<file path="src/rtl/vga_sprite_renderer_if.sv">
// vga_sprite_renderer_if: raster position, shadowed object state and pixel output bundle
//   h_count/v_count                     raster position from the timing generator
//   player_x, alien_x/y, alien_alive,
//   bullet_x/y, bullet_active           live game state, latched once per frame
//   VGA_R/G/B, pixel_valid              registered colour, 2 cycles after position
//   frame_start                         pulse after the shadow registers load
//   modport slave: renderer side; modport master: driver/game side
interface vga_sprite_renderer_if;
   logic [9:0]  h_count;
   logic [9:0]  v_count;
   logic [9:0]  player_x;
   logic [9:0]  alien_x;
   logic [9:0]  alien_y;
   logic [31:0] alien_alive;
   logic [9:0]  bullet_x;
   logic [9:0]  bullet_y;
   logic        bullet_active;
   logic [7:0]  VGA_R;
   logic [7:0]  VGA_G;
   logic [7:0]  VGA_B;
   logic        pixel_valid;
   logic        frame_start;
   modport slave (
      input  h_count, v_count, player_x, alien_x, alien_y, alien_alive,
             bullet_x, bullet_y, bullet_active,
      output VGA_R, VGA_G, VGA_B, pixel_valid, frame_start
   );
   modport master (
      output h_count, v_count, player_x, alien_x, alien_y, alien_alive,
             bullet_x, bullet_y, bullet_active,
      input  VGA_R, VGA_G, VGA_B, pixel_valid, frame_start
   );
endinterface

</file>
<file path="src/rtl/vga_sprite_renderer.sv">
// vga_sprite_renderer: two-stage pixel colour pipeline for player, alien grid and bullet
//   VGA_CLK  pixel clock, rising edge
//   reset    synchronous, active-high
//   vga      vga_sprite_renderer_if.slave: raster position and live object state in,
//            RGB/pixel_valid (2-cycle latency) and frame_start out
module vga_sprite_renderer #(
   parameter int H_ACTIVE   = 640,
   parameter int V_ACTIVE   = 480,
   parameter int PLAYER_Y   = 440,
   parameter int ALIEN_COLS = 8,
   parameter int ALIEN_ROWS = 4,
   parameter int AX_SHIFT   = 5,
   parameter int AY_SHIFT   = 4,
   parameter int BULLET_W   = 2,
   parameter int BULLET_H   = 6
) (
   input logic                  VGA_CLK,
   input logic                  reset,
   vga_sprite_renderer_if.slave vga
);
   localparam int AW = $clog2(ALIEN_COLS * ALIEN_ROWS);
   // row 0 is the least significant 16-bit slice; bit 15 is the leftmost column
   localparam logic [7:0][15:0] PLAYER_ROM = {
      16'hFFFF, 16'hFFFF, 16'hFFFF, 16'h7FFE, 16'h3FFC, 16'h03C0, 16'h03C0, 16'h0180};
   localparam logic [7:0][15:0] ALIEN_ROM = {
      16'hC003, 16'h6006, 16'h3FFC, 16'hFFFF, 16'hE667, 16'h7FFE, 16'h3FFC, 16'hC003};
   logic [9:0]  r_player_x, r_alien_x, r_alien_y, r_bullet_x, r_bullet_y;
   logic [31:0] r_alien_alive;
   logic        r_bullet_active, r_frame_start;
   logic        r_act1, r_p_hit, r_a_hit, r_b_hit, r_valid;
   logic [3:0]  r_p_c, r_a_c;
   logic [2:0]  r_p_r, r_a_r;
   logic [23:0] r_rgb;
   logic        w_load, w_active, w_p_hit, w_a_in, w_b_hit, w_p_px, w_a_px;
   logic [10:0] w_pdx, w_pdy, w_adx, w_ady, w_bdx, w_bdy;
   logic [9-AX_SHIFT:0] w_a_col;
   logic [9-AY_SHIFT:0] w_a_row;
   logic [AW-1:0] w_a_idx;
   logic [23:0] w_rgb;
   assign w_load   = vga.h_count == 10'(H_ACTIVE) && vga.v_count == 10'(V_ACTIVE);
   assign w_active = vga.h_count < 10'(H_ACTIVE) && vga.v_count < 10'(V_ACTIVE);
   // 11-bit differences: bit 10 set means the raster is left of / above the object
   assign w_pdx = {1'b0, vga.h_count} - {1'b0, r_player_x};
   assign w_pdy = {1'b0, vga.v_count} - 11'(PLAYER_Y);
   assign w_adx = {1'b0, vga.h_count} - {1'b0, r_alien_x};
   assign w_ady = {1'b0, vga.v_count} - {1'b0, r_alien_y};
   assign w_bdx = {1'b0, vga.h_count} - {1'b0, r_bullet_x};
   assign w_bdy = {1'b0, vga.v_count} - {1'b0, r_bullet_y};
   assign w_p_hit = !w_pdx[10] && w_pdx[9:0] < 16 && !w_pdy[10] && w_pdy[9:0] < 8;
   assign w_a_col = w_adx[9:AX_SHIFT];
   assign w_a_row = w_ady[9:AY_SHIFT];
   assign w_a_idx = AW'(32'(w_a_row) * ALIEN_COLS + 32'(w_a_col));
   assign w_a_in  = !w_adx[10] && !w_ady[10] && 32'(w_a_col) < ALIEN_COLS
                    && 32'(w_a_row) < ALIEN_ROWS && w_adx[AX_SHIFT-1:0] < 16
                    && w_ady[AY_SHIFT-1:0] < 8;
   assign w_b_hit = r_bullet_active && !w_bdx[10] && w_bdx[9:0] < 10'(BULLET_W)
                    && !w_bdy[10] && w_bdy[9:0] < 10'(BULLET_H);
   // shadow registers only change in the blanking cycle after the last active line
   always_ff @(posedge VGA_CLK) begin
      if (reset) begin
         r_player_x      <= '0;
         r_alien_x       <= '0;
         r_alien_y       <= '0;
         r_alien_alive   <= '0;
         r_bullet_x      <= '0;
         r_bullet_y      <= '0;
         r_bullet_active <= 1'b0;
         r_frame_start   <= 1'b0;
      end else begin
         if (w_load) begin
            r_player_x      <= vga.player_x;
            r_alien_x       <= vga.alien_x;
            r_alien_y       <= vga.alien_y;
            r_alien_alive   <= vga.alien_alive;
            r_bullet_x      <= vga.bullet_x;
            r_bullet_y      <= vga.bullet_y;
            r_bullet_active <= vga.bullet_active;
         end
         r_frame_start <= w_load;
      end
   end
   always_ff @(posedge VGA_CLK) begin
      if (reset) begin
         r_act1  <= 1'b0;
         r_p_hit <= 1'b0;
         r_a_hit <= 1'b0;
         r_b_hit <= 1'b0;
         r_p_c   <= '0;
         r_p_r   <= '0;
         r_a_c   <= '0;
         r_a_r   <= '0;
         r_rgb   <= '0;
         r_valid <= 1'b0;
      end else begin
         r_act1  <= w_active;
         r_p_hit <= w_p_hit;
         r_a_hit <= w_a_in && r_alien_alive[w_a_idx];
         r_b_hit <= w_b_hit;
         r_p_c   <= w_pdx[3:0];
         r_p_r   <= w_pdy[2:0];
         r_a_c   <= w_adx[3:0];
         r_a_r   <= w_ady[2:0];
         r_rgb   <= w_rgb;
         r_valid <= r_act1;
      end
   end
   // ~column maps column 0 onto ROM bit 15
   assign w_p_px = r_p_hit && PLAYER_ROM[r_p_r][~r_p_c];
   assign w_a_px = r_a_hit && ALIEN_ROM[r_a_r][~r_a_c];
   assign w_rgb  = !r_act1 ? 24'h000000 : r_b_hit ? 24'hFFFFFF :
                   w_p_px ? 24'h00FF00 : w_a_px ? 24'hFF00FF : 24'h000000;
   assign vga.VGA_R       = r_rgb[23:16];
   assign vga.VGA_G       = r_rgb[15:8];
   assign vga.VGA_B       = r_rgb[7:0];
   assign vga.pixel_valid = r_valid;
   assign vga.frame_start = r_frame_start;
endmodule

</file>
<file path="src/flat_wrapper.sv">
// flat-port wrapper written by rule: the top's interface ports become plain ports
module vga_sprite_renderer_flat 
#(
   parameter int H_ACTIVE   = 640,
   parameter int V_ACTIVE   = 480,
   parameter int PLAYER_Y   = 440,
   parameter int ALIEN_COLS = 8,
   parameter int ALIEN_ROWS = 4,
   parameter int AX_SHIFT   = 5,
   parameter int AY_SHIFT   = 4,
   parameter int BULLET_W   = 2,
   parameter int BULLET_H   = 6
)
  (VGA_CLK, reset, vga_h_count, vga_v_count, vga_player_x, vga_alien_x, vga_alien_y, vga_alien_alive, vga_bullet_x, vga_bullet_y, vga_bullet_active, vga_VGA_R, vga_VGA_G, vga_VGA_B, vga_pixel_valid, vga_frame_start);
  vga_sprite_renderer_if vga_i ();
  input logic VGA_CLK;
  input logic reset;
  input wire logic [$bits(vga_i.h_count)-1:0] vga_h_count;
  input wire logic [$bits(vga_i.v_count)-1:0] vga_v_count;
  input wire logic [$bits(vga_i.player_x)-1:0] vga_player_x;
  input wire logic [$bits(vga_i.alien_x)-1:0] vga_alien_x;
  input wire logic [$bits(vga_i.alien_y)-1:0] vga_alien_y;
  input wire logic [$bits(vga_i.alien_alive)-1:0] vga_alien_alive;
  input wire logic [$bits(vga_i.bullet_x)-1:0] vga_bullet_x;
  input wire logic [$bits(vga_i.bullet_y)-1:0] vga_bullet_y;
  input wire logic [$bits(vga_i.bullet_active)-1:0] vga_bullet_active;
  output wire logic [$bits(vga_i.VGA_R)-1:0] vga_VGA_R;
  output wire logic [$bits(vga_i.VGA_G)-1:0] vga_VGA_G;
  output wire logic [$bits(vga_i.VGA_B)-1:0] vga_VGA_B;
  output wire logic [$bits(vga_i.pixel_valid)-1:0] vga_pixel_valid;
  output wire logic [$bits(vga_i.frame_start)-1:0] vga_frame_start;
  assign vga_i.h_count = vga_h_count;
  assign vga_i.v_count = vga_v_count;
  assign vga_i.player_x = vga_player_x;
  assign vga_i.alien_x = vga_alien_x;
  assign vga_i.alien_y = vga_alien_y;
  assign vga_i.alien_alive = vga_alien_alive;
  assign vga_i.bullet_x = vga_bullet_x;
  assign vga_i.bullet_y = vga_bullet_y;
  assign vga_i.bullet_active = vga_bullet_active;
  assign vga_VGA_R = vga_i.VGA_R;
  assign vga_VGA_G = vga_i.VGA_G;
  assign vga_VGA_B = vga_i.VGA_B;
  assign vga_pixel_valid = vga_i.pixel_valid;
  assign vga_frame_start = vga_i.frame_start;
  vga_sprite_renderer #(.H_ACTIVE(H_ACTIVE), .V_ACTIVE(V_ACTIVE), .PLAYER_Y(PLAYER_Y), .ALIEN_COLS(ALIEN_COLS), .ALIEN_ROWS(ALIEN_ROWS), .AX_SHIFT(AX_SHIFT), .AY_SHIFT(AY_SHIFT), .BULLET_W(BULLET_W), .BULLET_H(BULLET_H)) u_core (.VGA_CLK(VGA_CLK), .reset(reset), .vga(vga_i));
endmodule
</file>
<file path="config.mk">
export PLATFORM = asap7
export DESIGN_NAME = vga_sprite_renderer_flat
export DESIGN_NICKNAME = d
export VERILOG_FILES = /design/src/rtl/vga_sprite_renderer_if.sv /design/src/rtl/vga_sprite_renderer.sv /design/src/flat_wrapper.sv
export SDC_FILE = /design/constraint.sdc
export NUM_CORES = 1
export LEC_CHECK = 0
export BUFFER_PORTS_ARGS = -buffer_cell BUFx4_ASAP7_75t_R
export CAP_MARGIN = 20
export CORE_MARGIN = 0.5
export CORE_UTILIZATION = 50
export CORNER = TC
export DETAILED_ROUTE_END_ITERATION = 10
export PLACE_DENSITY = 0.75
export SYNTH_ARGS = -nofsm -noshare
export SYNTH_HDL_FRONTEND = slang
export SYNTH_SLANG_ARGS = --single-unit
</file>
<file path="constraint.sdc">
# times in ps, capacitances in fF
create_clock -name VGA_CLK -period 520 [get_ports VGA_CLK]
set_input_delay 52 -clock VGA_CLK [delete_from_list [all_inputs] [get_ports VGA_CLK]]
set_output_delay 52 -clock VGA_CLK [all_outputs]
set_load 1 [all_outputs]
</file>
==> flow_metrics.tcl, run 1 <==
set metrics [dict create \
    vias 7606 \
    r2r_setup_slack_ps 51 \
    htreeDepth 3 \
    top_usage_layer "M2" \
    powerDensity_mw_per_mm2 4050 \
    rows 53 \
    fmax_mhz 2130 \
    io_buffers 130 \
    syn_inst 837 \
    numCtsBuffers 9 \
    synth-seq-area-share_pct 29.7 \
    yosysTopAreaCell "DFFHQNx1" \
    use_m4_pct 2.10 \
    critical_path_class "register to register" \
    post-route-period-util_pct 90.1 \
    clkTransAtPathRegs_ps 34 \
    nets 1007 \
    cp_max_fo 16 \
    fin_crit_ps 469 \
    synth.top_cells.by_count "109 x NAND2x1, 108 x DFFHQNx1, 108 x OA211x2" \
    worstHoldPathCells 2 \
    worst_setup_path_start_kind "register" \
    drive_gt1_share_pct 44.7 \
    drt_first_pass_iters 4 \
    final-max-slew-violation-count 0 \
    gp_routability_congestion 0.556 \
    clockBufferDepth 2 \
    die_area_um2 242 \
    hold_violations 0 \
    wirelength_um 2090 \
    relSlewSlack_pct 33.8 \
    synth.area.top_cells "DFFHQNx1 30%, OA211x2 12%, NAND2x1 9.0%, XNOR2x2 6.0%, BUFx2 5.0%" \
    synth_cell_type_count 42 \
    dp.cells 988 \
    final-instance-count-excl-fill 1004 \
    synth_top_area_share_pct 29.7 \
    post-cts-setup-buffers 0 \
    grt_overflow_total 0 \
    avgRoutedWirePerCell_um 2.08 \
    grt_setup_unrepaired "no" \
    syn_nets 951 \
    outcome "finished, final reports clean" \
    route.detailed.drc 0 \
    ys_async_sr_fraction_pct 0 \
    globalRoutem3Util_pct 20.3 \
    grt_max_degree 99 \
    grt_pass1_wl_um 3350 \
    synth-main-ff-cell "DFFHQNx1" \
    synth_area_per_cell_um2 0.127 \
    setup_viol 0 \
    worstPathArrival_ps 526 \
    finClkSkew_ps 6.57 \
    yosys_warnings 1 \
    hp-class "primary input to register" \
    diodes 0 \
    die_h_um 15.6 \
    coreArea_um2 208 \
    dpl.hpwl_um 1550 \
    root_buffer "BUFx4" \
    synth_seq_cells 108 \
    start_util_pct 51.1 \
    cts_tree "done" \
    use_m2_pct 26.0 \
    cellLeakagePower_nw 108 \
    io_pins 131 \
    clock_latency_ps 71 \
    drv_cap 0 \
    fp.dieW_um 15.6 \
    end_kind "register" \
    clkSinkCount 108 \
    drt_iter0_drc 159 \
    drtAntennaViolNets 0 \
    synth_area_um2 106 \
    vias_per_cell 7.58 \
    finalSetupTns_ps 0 \
    reg2reg_depth 10 \
    syn_to_final_growth_pct 11.4 \
    hold_buffers 0 \
    grt_pass1_vias 7021 \
    cp.required_ps 578 \
    tightest_slew_ps 212 \
    grt.total_usage_pct 10.5 \
    peakVddDrop_mv 1.88 \
    cts-resized-gates 0 \
    yosysMostFrequentCell "NAND2x1" \
]
-- registers in the layout, summed over array words and instances (netlist names), 2 cells and up, named ones only --
name and cells:
u_core.r_a_c 4, u_core.r_alien_alive 32, u_core.r_alien_x 10, u_core.r_alien_y 10, u_core.r_bullet_x 10, u_core.r_bullet_y 10, u_core.r_p_c 4, u_core.r_player_x 10
u_core.r_rgb 2
-- layout by cell type (no fill, tap or decap), drive strengths merged, types with 14 or more instances in the layout --
cell	instances
BUF	146
NAND2	109
OA211	108
DFFHQN	108
INV	67
XNOR2	40
AND3	36
AO21	31
AND2	27
NOR2	24
OA21	23
OR5	20
OR4	15
MAJ	15
XOR2	14
OR3	14
-- cell families (layout without fill, tap and decap cells) --
family / Yosys count / in the layout / share of synthesized area (%)
simple gates: 275 / 275 / 24.3
xor+xnor: 54 / 54 / 8.16
fa+ha+maj: 24 / 24 / 3.61
compound gates: 221 / 221 / 24.7
flops: 108 / 108 / 29.7
buf+inv: 155 / 216 / 9.64
-- layer usage --
layer  routed length [um]  up-vias
M7                      0        -
M6                      0        0
M5                     62        0
M4                    175       82
M3                   1000      383
M2                    852     4113
M1                      -     3028
-- where the power goes --
group	total (mW)	internal (mW)	switching [mW]
registers	0.248	0.245	0.00208
logic	0.0825	0.0462	0.0362
clock network	0.148	0.0552	0.0932
total	0.478	0.347	0.131
-- final cells by class --
| class | count | area, um2 |
|---|---|---|
| Fill cell | 1091 | 89.6 |
| Sequential cell | 108 | 31.5 |
| Multi-Input combinational cell | 574 | 64.4 |
| Inverter | 65 | 2.86 |
| Timing Repair Buffer | 135 | 13.8 |
| Clock buffer | 11 | 1.33 |
| Clock inverter | 5 | 1.22 |
| Tap cell | 106 | 3.09 |
-- critical path, stage by stage (launching register included) --
cell and delay [ps]:
DFFHQNx1 71, INVx1 24, FAx1 28, AO21x1 31, AO221x2 43, AO21x2 48, NAND2x1 71, OA211x2 47
OR5x1 23, AND5x1 40, OA211x2 27
-- final timing paths --
check / start / endpoint
worst min-delay path: reset / u_core.r_p_c[3]$_SDFF_PP0_
worst max-delay path: u_core.r_alien_x[1]$_SDFFE_PP0P_ / u_core.r_a_hit$_SDFF_PP0_
worst min register to register: u_core.r_act1$_SDFF_PP0_ / u_core.r_rgb[22]$_SDFF_PP0_
worst max register to register: u_core.r_alien_x[1]$_SDFFE_PP0P_ / u_core.r_a_hit$_SDFF_PP0_
-- through the flow --
| step | total power [mW] | worst slack, ps | cell area (um2) | utilization, % | hold slack [ps] |
|---|---|---|---|---|---|
| CTS | 0.479 | 54.4 | 118 | 56.9 | 6.05 |
| global route | 0.490 | 38.8 | 118 | 56.9 | 3.80 |
| detailed placement | 0.341 | 22.9 | 116 | 55.7 | 53.1 |
| global placement | 0.341 | 27.1 | 116 | 55.7 | 53.2 |
| finish | 0.478 | 51.3 | 118 | 56.9 | 7.06 |
| floorplan | 0.317 | 52.7 | 106 | - | 52.1 |
No activity file was read; power rests on OpenSTA's default activity.
==> run 2: changes to the inputs <==
CORE_ASPECT_RATIO = 1.1   (was default)
SLEW_MARGIN = 0   (was default)
==> run 2 against run 1 <==
  * The flow now finishes with violations (max-slew violations)
  * Via count increased by 0.32%
  * Clock-buffer cell count increased by 5
  * Worst hold slack better by 2.3 ps
  * Critical endpoint unchanged
  * Global-route usage is 0.11 points lower
  * Critical path type unchanged
  * Wire length fell by 1.3%
  * First-iteration DRC count is 45% higher
  * Largest cell class unchanged
==> flow_metrics.tcl, run 2 (same netlist as run 1, synthesis figures left out) <==
set metrics [dict create \
    outcome "complete, but fails checks" \
    violations "max-slew violations" \
    cellLeakagePower_nw 107 \
    rows 56 \
    hold_buffers 0 \
    grt_max_degree 139 \
    vias_per_cell 7.56 \
    post-route-period-util_pct 90.2 \
    hold_violations 0 \
    route.detailed.drc 0 \
    drive_gt1_share_pct 44.6 \
    worstPathArrival_ps 534 \
    io_pins 131 \
    grt_overflow_total 0 \
    nets 1006 \
    io_buffers 130 \
    filler_cell_count 1152 \
    drt_iter0_drc 231 \
    r2r-start "u_core.r_alien_x[1]$_SDFFE_PP0P_" \
    tightest_slew_ps 382 \
    largest-register "u_core.r_alien_alive" \
    clockBufferDepth 2 \
    setup_viol 0 \
    drt_first_pass_iters 3 \
    worstHoldPathCells 2 \
    coreArea_um2 209 \
    htreeDepth 3 \
    holdWs_ps 9.36 \
    holdCritStartpoint "reset" \
    finClkSkew_ps 5.10 \
    fin_crit_ps 469 \
    fmax_mhz 2130 \
    grt.total_usage_pct 10.4 \
    avgRoutedWirePerCell_um 2.05 \
    numCtsBuffers 9 \
    die_h_um 16.3 \
    cp.required_ps 585 \
    final-max-slew-violation-count 75 \
    root_buffer "BUFx4" \
    relSlewSlack_pct -19.4 \
    end_kind "register" \
    diodes 0 \
    clkSinkCount 108 \
    worst_setup_path_start_kind "register" \
    reg2reg_to "u_core.r_a_hit$_SDFF_PP0_" \
    layout_common_cells "139 x BUFx4, 109 x NAND2x1, 108 x OA211x2, 108 x DFFHQNx1, 64 x INVx1" \
    clkTransAtPathRegs_ps 30 \
    hp-class "primary input to register" \
    reg2reg_depth 10 \
    gp_routability_congestion 0.565 \
    cts-resized-gates 0 \
    dpl.hpwl_um 1550 \
    wirelength_um 2070 \
    clock_latency_ps 67 \
    start_util_pct 50.8 \
    die_area_um2 242 \
    cp_max_fo 16 \
    r2r_setup_slack_ps 51 \
    grt_pass1_vias 6970 \
    cts_tree "done" \
    grt_pass1_wl_um 3290 \
    mostFrequentLayoutCell "BUFx4" \
    finalSetupTns_ps 0 \
    powerDensity_mw_per_mm2 3950 \
    critical_path_class "register to register" \
    peakVddDrop_mv 1.32 \
    syn_to_final_growth_pct 10.7 \
    largest_reg_flops 32 \
    vias 7630 \
    post-cts-setup-buffers 0 \
    fp.dieW_um 14.9 \
    drv_cap 0 \
    drtAntennaViolNets 0 \
    min_delay_worst_endpoint "u_core.r_rgb[22]$_SDFF_PP0_" \
    grt_setup_unrepaired "no" \
]
[run 2: area by class of cell]
| cell class | count | area [um2] | share of cell area, % |
|---|---|---|---|
| timing repair buffer | 134 | 13.7 | 11.7 |
| clock buffer | 16 | 1.69 | 1.44 |
| inverter | 65 | 2.86 | 2.43 |
| multi-input combinational | 574 | 64.4 | 54.9 |
| tap | 112 | 3.27 | 2.78 |
| sequential | 108 | 31.5 | 26.8 |
[run 2: routing by layer]
layer	global-route usage [%]	vias to the layer above	wire length, um
M5	2.58	0	60
M1	-	3026	-
M4	2.77	73	163
M7	0	-	0
M2	23.7	4117	794
M6	0	0	0
M3	21.4	414	1050
[run 2: worst max path at each step]
stage	startpoint	endpoint	slack [ps]	cells after the start
final	u_core.r_alien_x[1]$_SDFFE_PP0P_	u_core.r_a_hit$_SDFF_PP0_	51	10
after global routing	u_core.r_alien_x[1]$_SDFFE_PP0P_	u_core.r_a_hit$_SDFF_PP0_	34	10
after CTS	u_core.r_alien_x[1]$_SDFFE_PP0P_	u_core.r_a_hit$_SDFF_PP0_	55	10
after detailed placement	vga_h_count[1]	u_core.r_a_hit$_SDFF_PP0_	23	11
after global placement	vga_h_count[1]	u_core.r_a_hit$_SDFF_PP0_	25	11
after floorplan	vga_h_count[2]	u_core.r_b_hit$_SDFF_PP0_	53	12
[run 2: critical path: stages (launching register included)]
cell and delay, ps:
DFFHQNx1 69, INVx1 23, FAx1 29, AO21x1 31, AO221x2 43, AO21x2 48, NAND2x1 71, AOI211x1 38
OR5x1 51, AND5x1 27, OA211x2 30
[run 2: per-stage QoR]
step	cells	util [%]	cell area, um2	setup WS, ps	total power, mW
finish	1009	56.2	117	51.1	0.463
global route	1009	56.2	117	33.7	0.475
CTS	1009	56.2	117	54.8	0.465
detailed placement	993	55.4	116	23.3	0.340
global placement	993	55.4	116	25.4	0.340
floorplan	837	-	106	52.7	0.317
[run 2: power by group]
group	total (mW)	switching, mW	leakage [nW]	internal (mW)
Clock	0.134	0.0783	2.00	0.0555
Combinational	0.0819	0.0357	81.7	0.0460
Sequential	0.248	0.00211	23.8	0.246
Total	0.463	0.116	107	0.347
==> run 3: changes to the inputs <==
CELL_PAD_IN_SITES_DETAIL_PLACEMENT = 1   (was default)
CELL_PAD_IN_SITES_GLOBAL_PLACEMENT = 1   (was default)
CORE_UTILIZATION = 46   (was 50)
PLACE_DENSITY = 0.85   (was 0.75)
==> run 3 against run 2 <==
  * The flow now finishes without violations
  * Sequential cell count did not move
  * Critical path depth unchanged
  * Cell count is 0.40% higher
  * Sequential share of layout area down 0.17 points
  * Clock power grew 23%
  * First-iteration DRC count stayed put
  * Maximum frequency decreased by 0.20%
  * Highest routed layer unchanged
==> flow_metrics.tcl, run 3 (same netlist as run 1, synthesis figures left out) <==
set metrics [dict create \
    dpl.hpwl_um 1720 \
    cellLeakagePower_nw 109 \
    multi_input_comb_area_um2 64.4 \
    min_delay_worst_endpoint "u_core.vga.frame_start$_SDFF_PP0_" \
    cts-resized-gates 0 \
    hold_violations 0 \
    htreeDepth 3 \
    globalRoutem3Util_pct 23.8 \
    largest-register "u_core.r_alien_alive" \
    grt_max_degree 91 \
    grt_pass1_vias 7530 \
    die_h_um 16.9 \
    coreArea_um2 226 \
    grt_setup_unrepaired "no" \
    clkTransAtPathRegs_ps 31 \
    hold_buffers 0 \
    setup_viol 0 \
    grt.total_usage_pct 10.6 \
    tightest_slew_ps 201 \
    syn_to_final_growth_pct 11.4 \
    top_usage_layer "M3" \
    holdCritStartpoint "reset" \
    vias_per_cell 7.58 \
    reg2reg_depth 10 \
    clockBufferDepth 2 \
    drt_first_pass_iters 4 \
    drive_gt1_share_pct 44.6 \
    use_m4_pct 3.00 \
    finClkSkew_ps 5.43 \
    regArea_um2 31.5 \
    r2r_setup_slack_ps 50 \
    gp_routability_congestion 0.571 \
    hp-class "primary input to register" \
    route.detailed.drc 0 \
    critical_path_class "register to register" \
    start_util_pct 47.0 \
    powerDensity_mw_per_mm2 4190 \
    root_buffer "BUFx4" \
    diodes 0 \
    fmax_mhz 2130 \
    finalSetupTns_ps 0 \
    fp.dieW_um 15.5 \
    fin_util_pct 52.4 \
    drv_cap 0 \
    drt_iter0_drc 231 \
    io_pins 131 \
    reg2reg_to "u_core.r_a_hit$_SDFF_PP0_" \
    relSlewSlack_pct 37.3 \
    cts_tree "done" \
    clock_latency_ps 69 \
    final-max-slew-violation-count 0 \
    post-cts-setup-buffers 0 \
    cp.required_ps 584 \
    use_m2_pct 21.8 \
    mostFrequentLayoutCell "BUFx4" \
    nets 1007 \
    drtAntennaViolNets 0 \
    outcome "finished, final reports clean" \
    io_buffers 130 \
    worstPathArrival_ps 534 \
    worstHoldPathCells 2 \
    r2r-start "u_core.r_alien_x[1]$_SDFFE_PP0P_" \
    vias 7683 \
    end_kind "register" \
    grt_pass1_wl_um 3620 \
    peakVddDrop_mv 1.76 \
    filler_cell_count 1557 \
    cp_max_fo 16 \
    avgRoutedWirePerCell_um 2.23 \
    wirelength_um 2260 \
    numCtsBuffers 9 \
    die_area_um2 262 \
    rows 58 \
    layout_common_cells "139 x BUFx4, 109 x NAND2x1, 108 x OA211x2, 108 x DFFHQNx1, 64 x INVx1" \
    post-route-period-util_pct 90.3 \
    grt_overflow_total 0 \
    worst_setup_path_start_kind "register" \
    largest_reg_flops 32 \
    clkSinkCount 108 \
    fin_crit_ps 470 \
]
-- run 3: metrics by stage --
stage                     instances  worst slack, ps  hold slack, ps  instance area [um2]  power [mW]
after floorplan                 837             52.7            52.1                  106       0.317
after global placement          998             26.2            53.5                  116       0.341
after detailed placement        998             21.9            55.7                  116       0.341
after CTS                      1013             52.2            5.78                  118       0.498
after global routing           1013             27.8            2.37                  118       0.508
final                          1013             50.2            7.34                  118       0.496
-- run 3: final cells by class --
cell class | instances | area share (%)
Sequential cell | 108 | 26.6
Clock inverter | 1 | 0.0616
Tap cell | 116 | 2.86
Multi-Input combinational cell | 574 | 54.5
Clock buffer | 14 | 1.85
Inverter | 65 | 2.42
Timing Repair Buffer | 135 | 11.7
-- run 3: layer usage --
layer  routed length [um]  part of all wire [%]
M2                    819                    36
M3                   1210                    54
M4                    168                   7.4
M5                     61                   2.7
M6                      0                     0
M7                      0                     0
-- run 3: worst max-delay path, cell delays in order, from the launching register on --
cell	delay, ps
DFFHQNx1	69
INVx1	24
FAx1	28
AO21x1	31
AO221x2	43
AO21x2	49
NAND2x1	71
AOI211x1	38
OR5x1	50
AND5x1	27
OA211x2	30
-- run 3: how the worst max path moves through the flow --
stage,from,to,slack (ps)
floorplan,vga_h_count[2],u_core.r_b_hit$_SDFF_PP0_,53
global placement,vga_h_count[1],u_core.r_a_hit$_SDFF_PP0_,26
detailed placement,vga_h_count[1],u_core.r_a_hit$_SDFF_PP0_,22
CTS,u_core.r_alien_x[1]$_SDFFE_PP0P_,u_core.r_a_hit$_SDFF_PP0_,52
global route,u_core.r_alien_x[1]$_SDFFE_PP0P_,u_core.r_a_hit$_SDFF_PP0_,28
finish,u_core.r_alien_x[1]$_SDFFE_PP0P_,u_core.r_a_hit$_SDFF_PP0_,50
-- run 3: power breakdown --
part           leakage, nW  internal [mW]  switching, mW
Combinational         81.8         0.0461         0.0366
Sequential            23.8          0.246        0.00220
Clock                 3.10         0.0837         0.0814
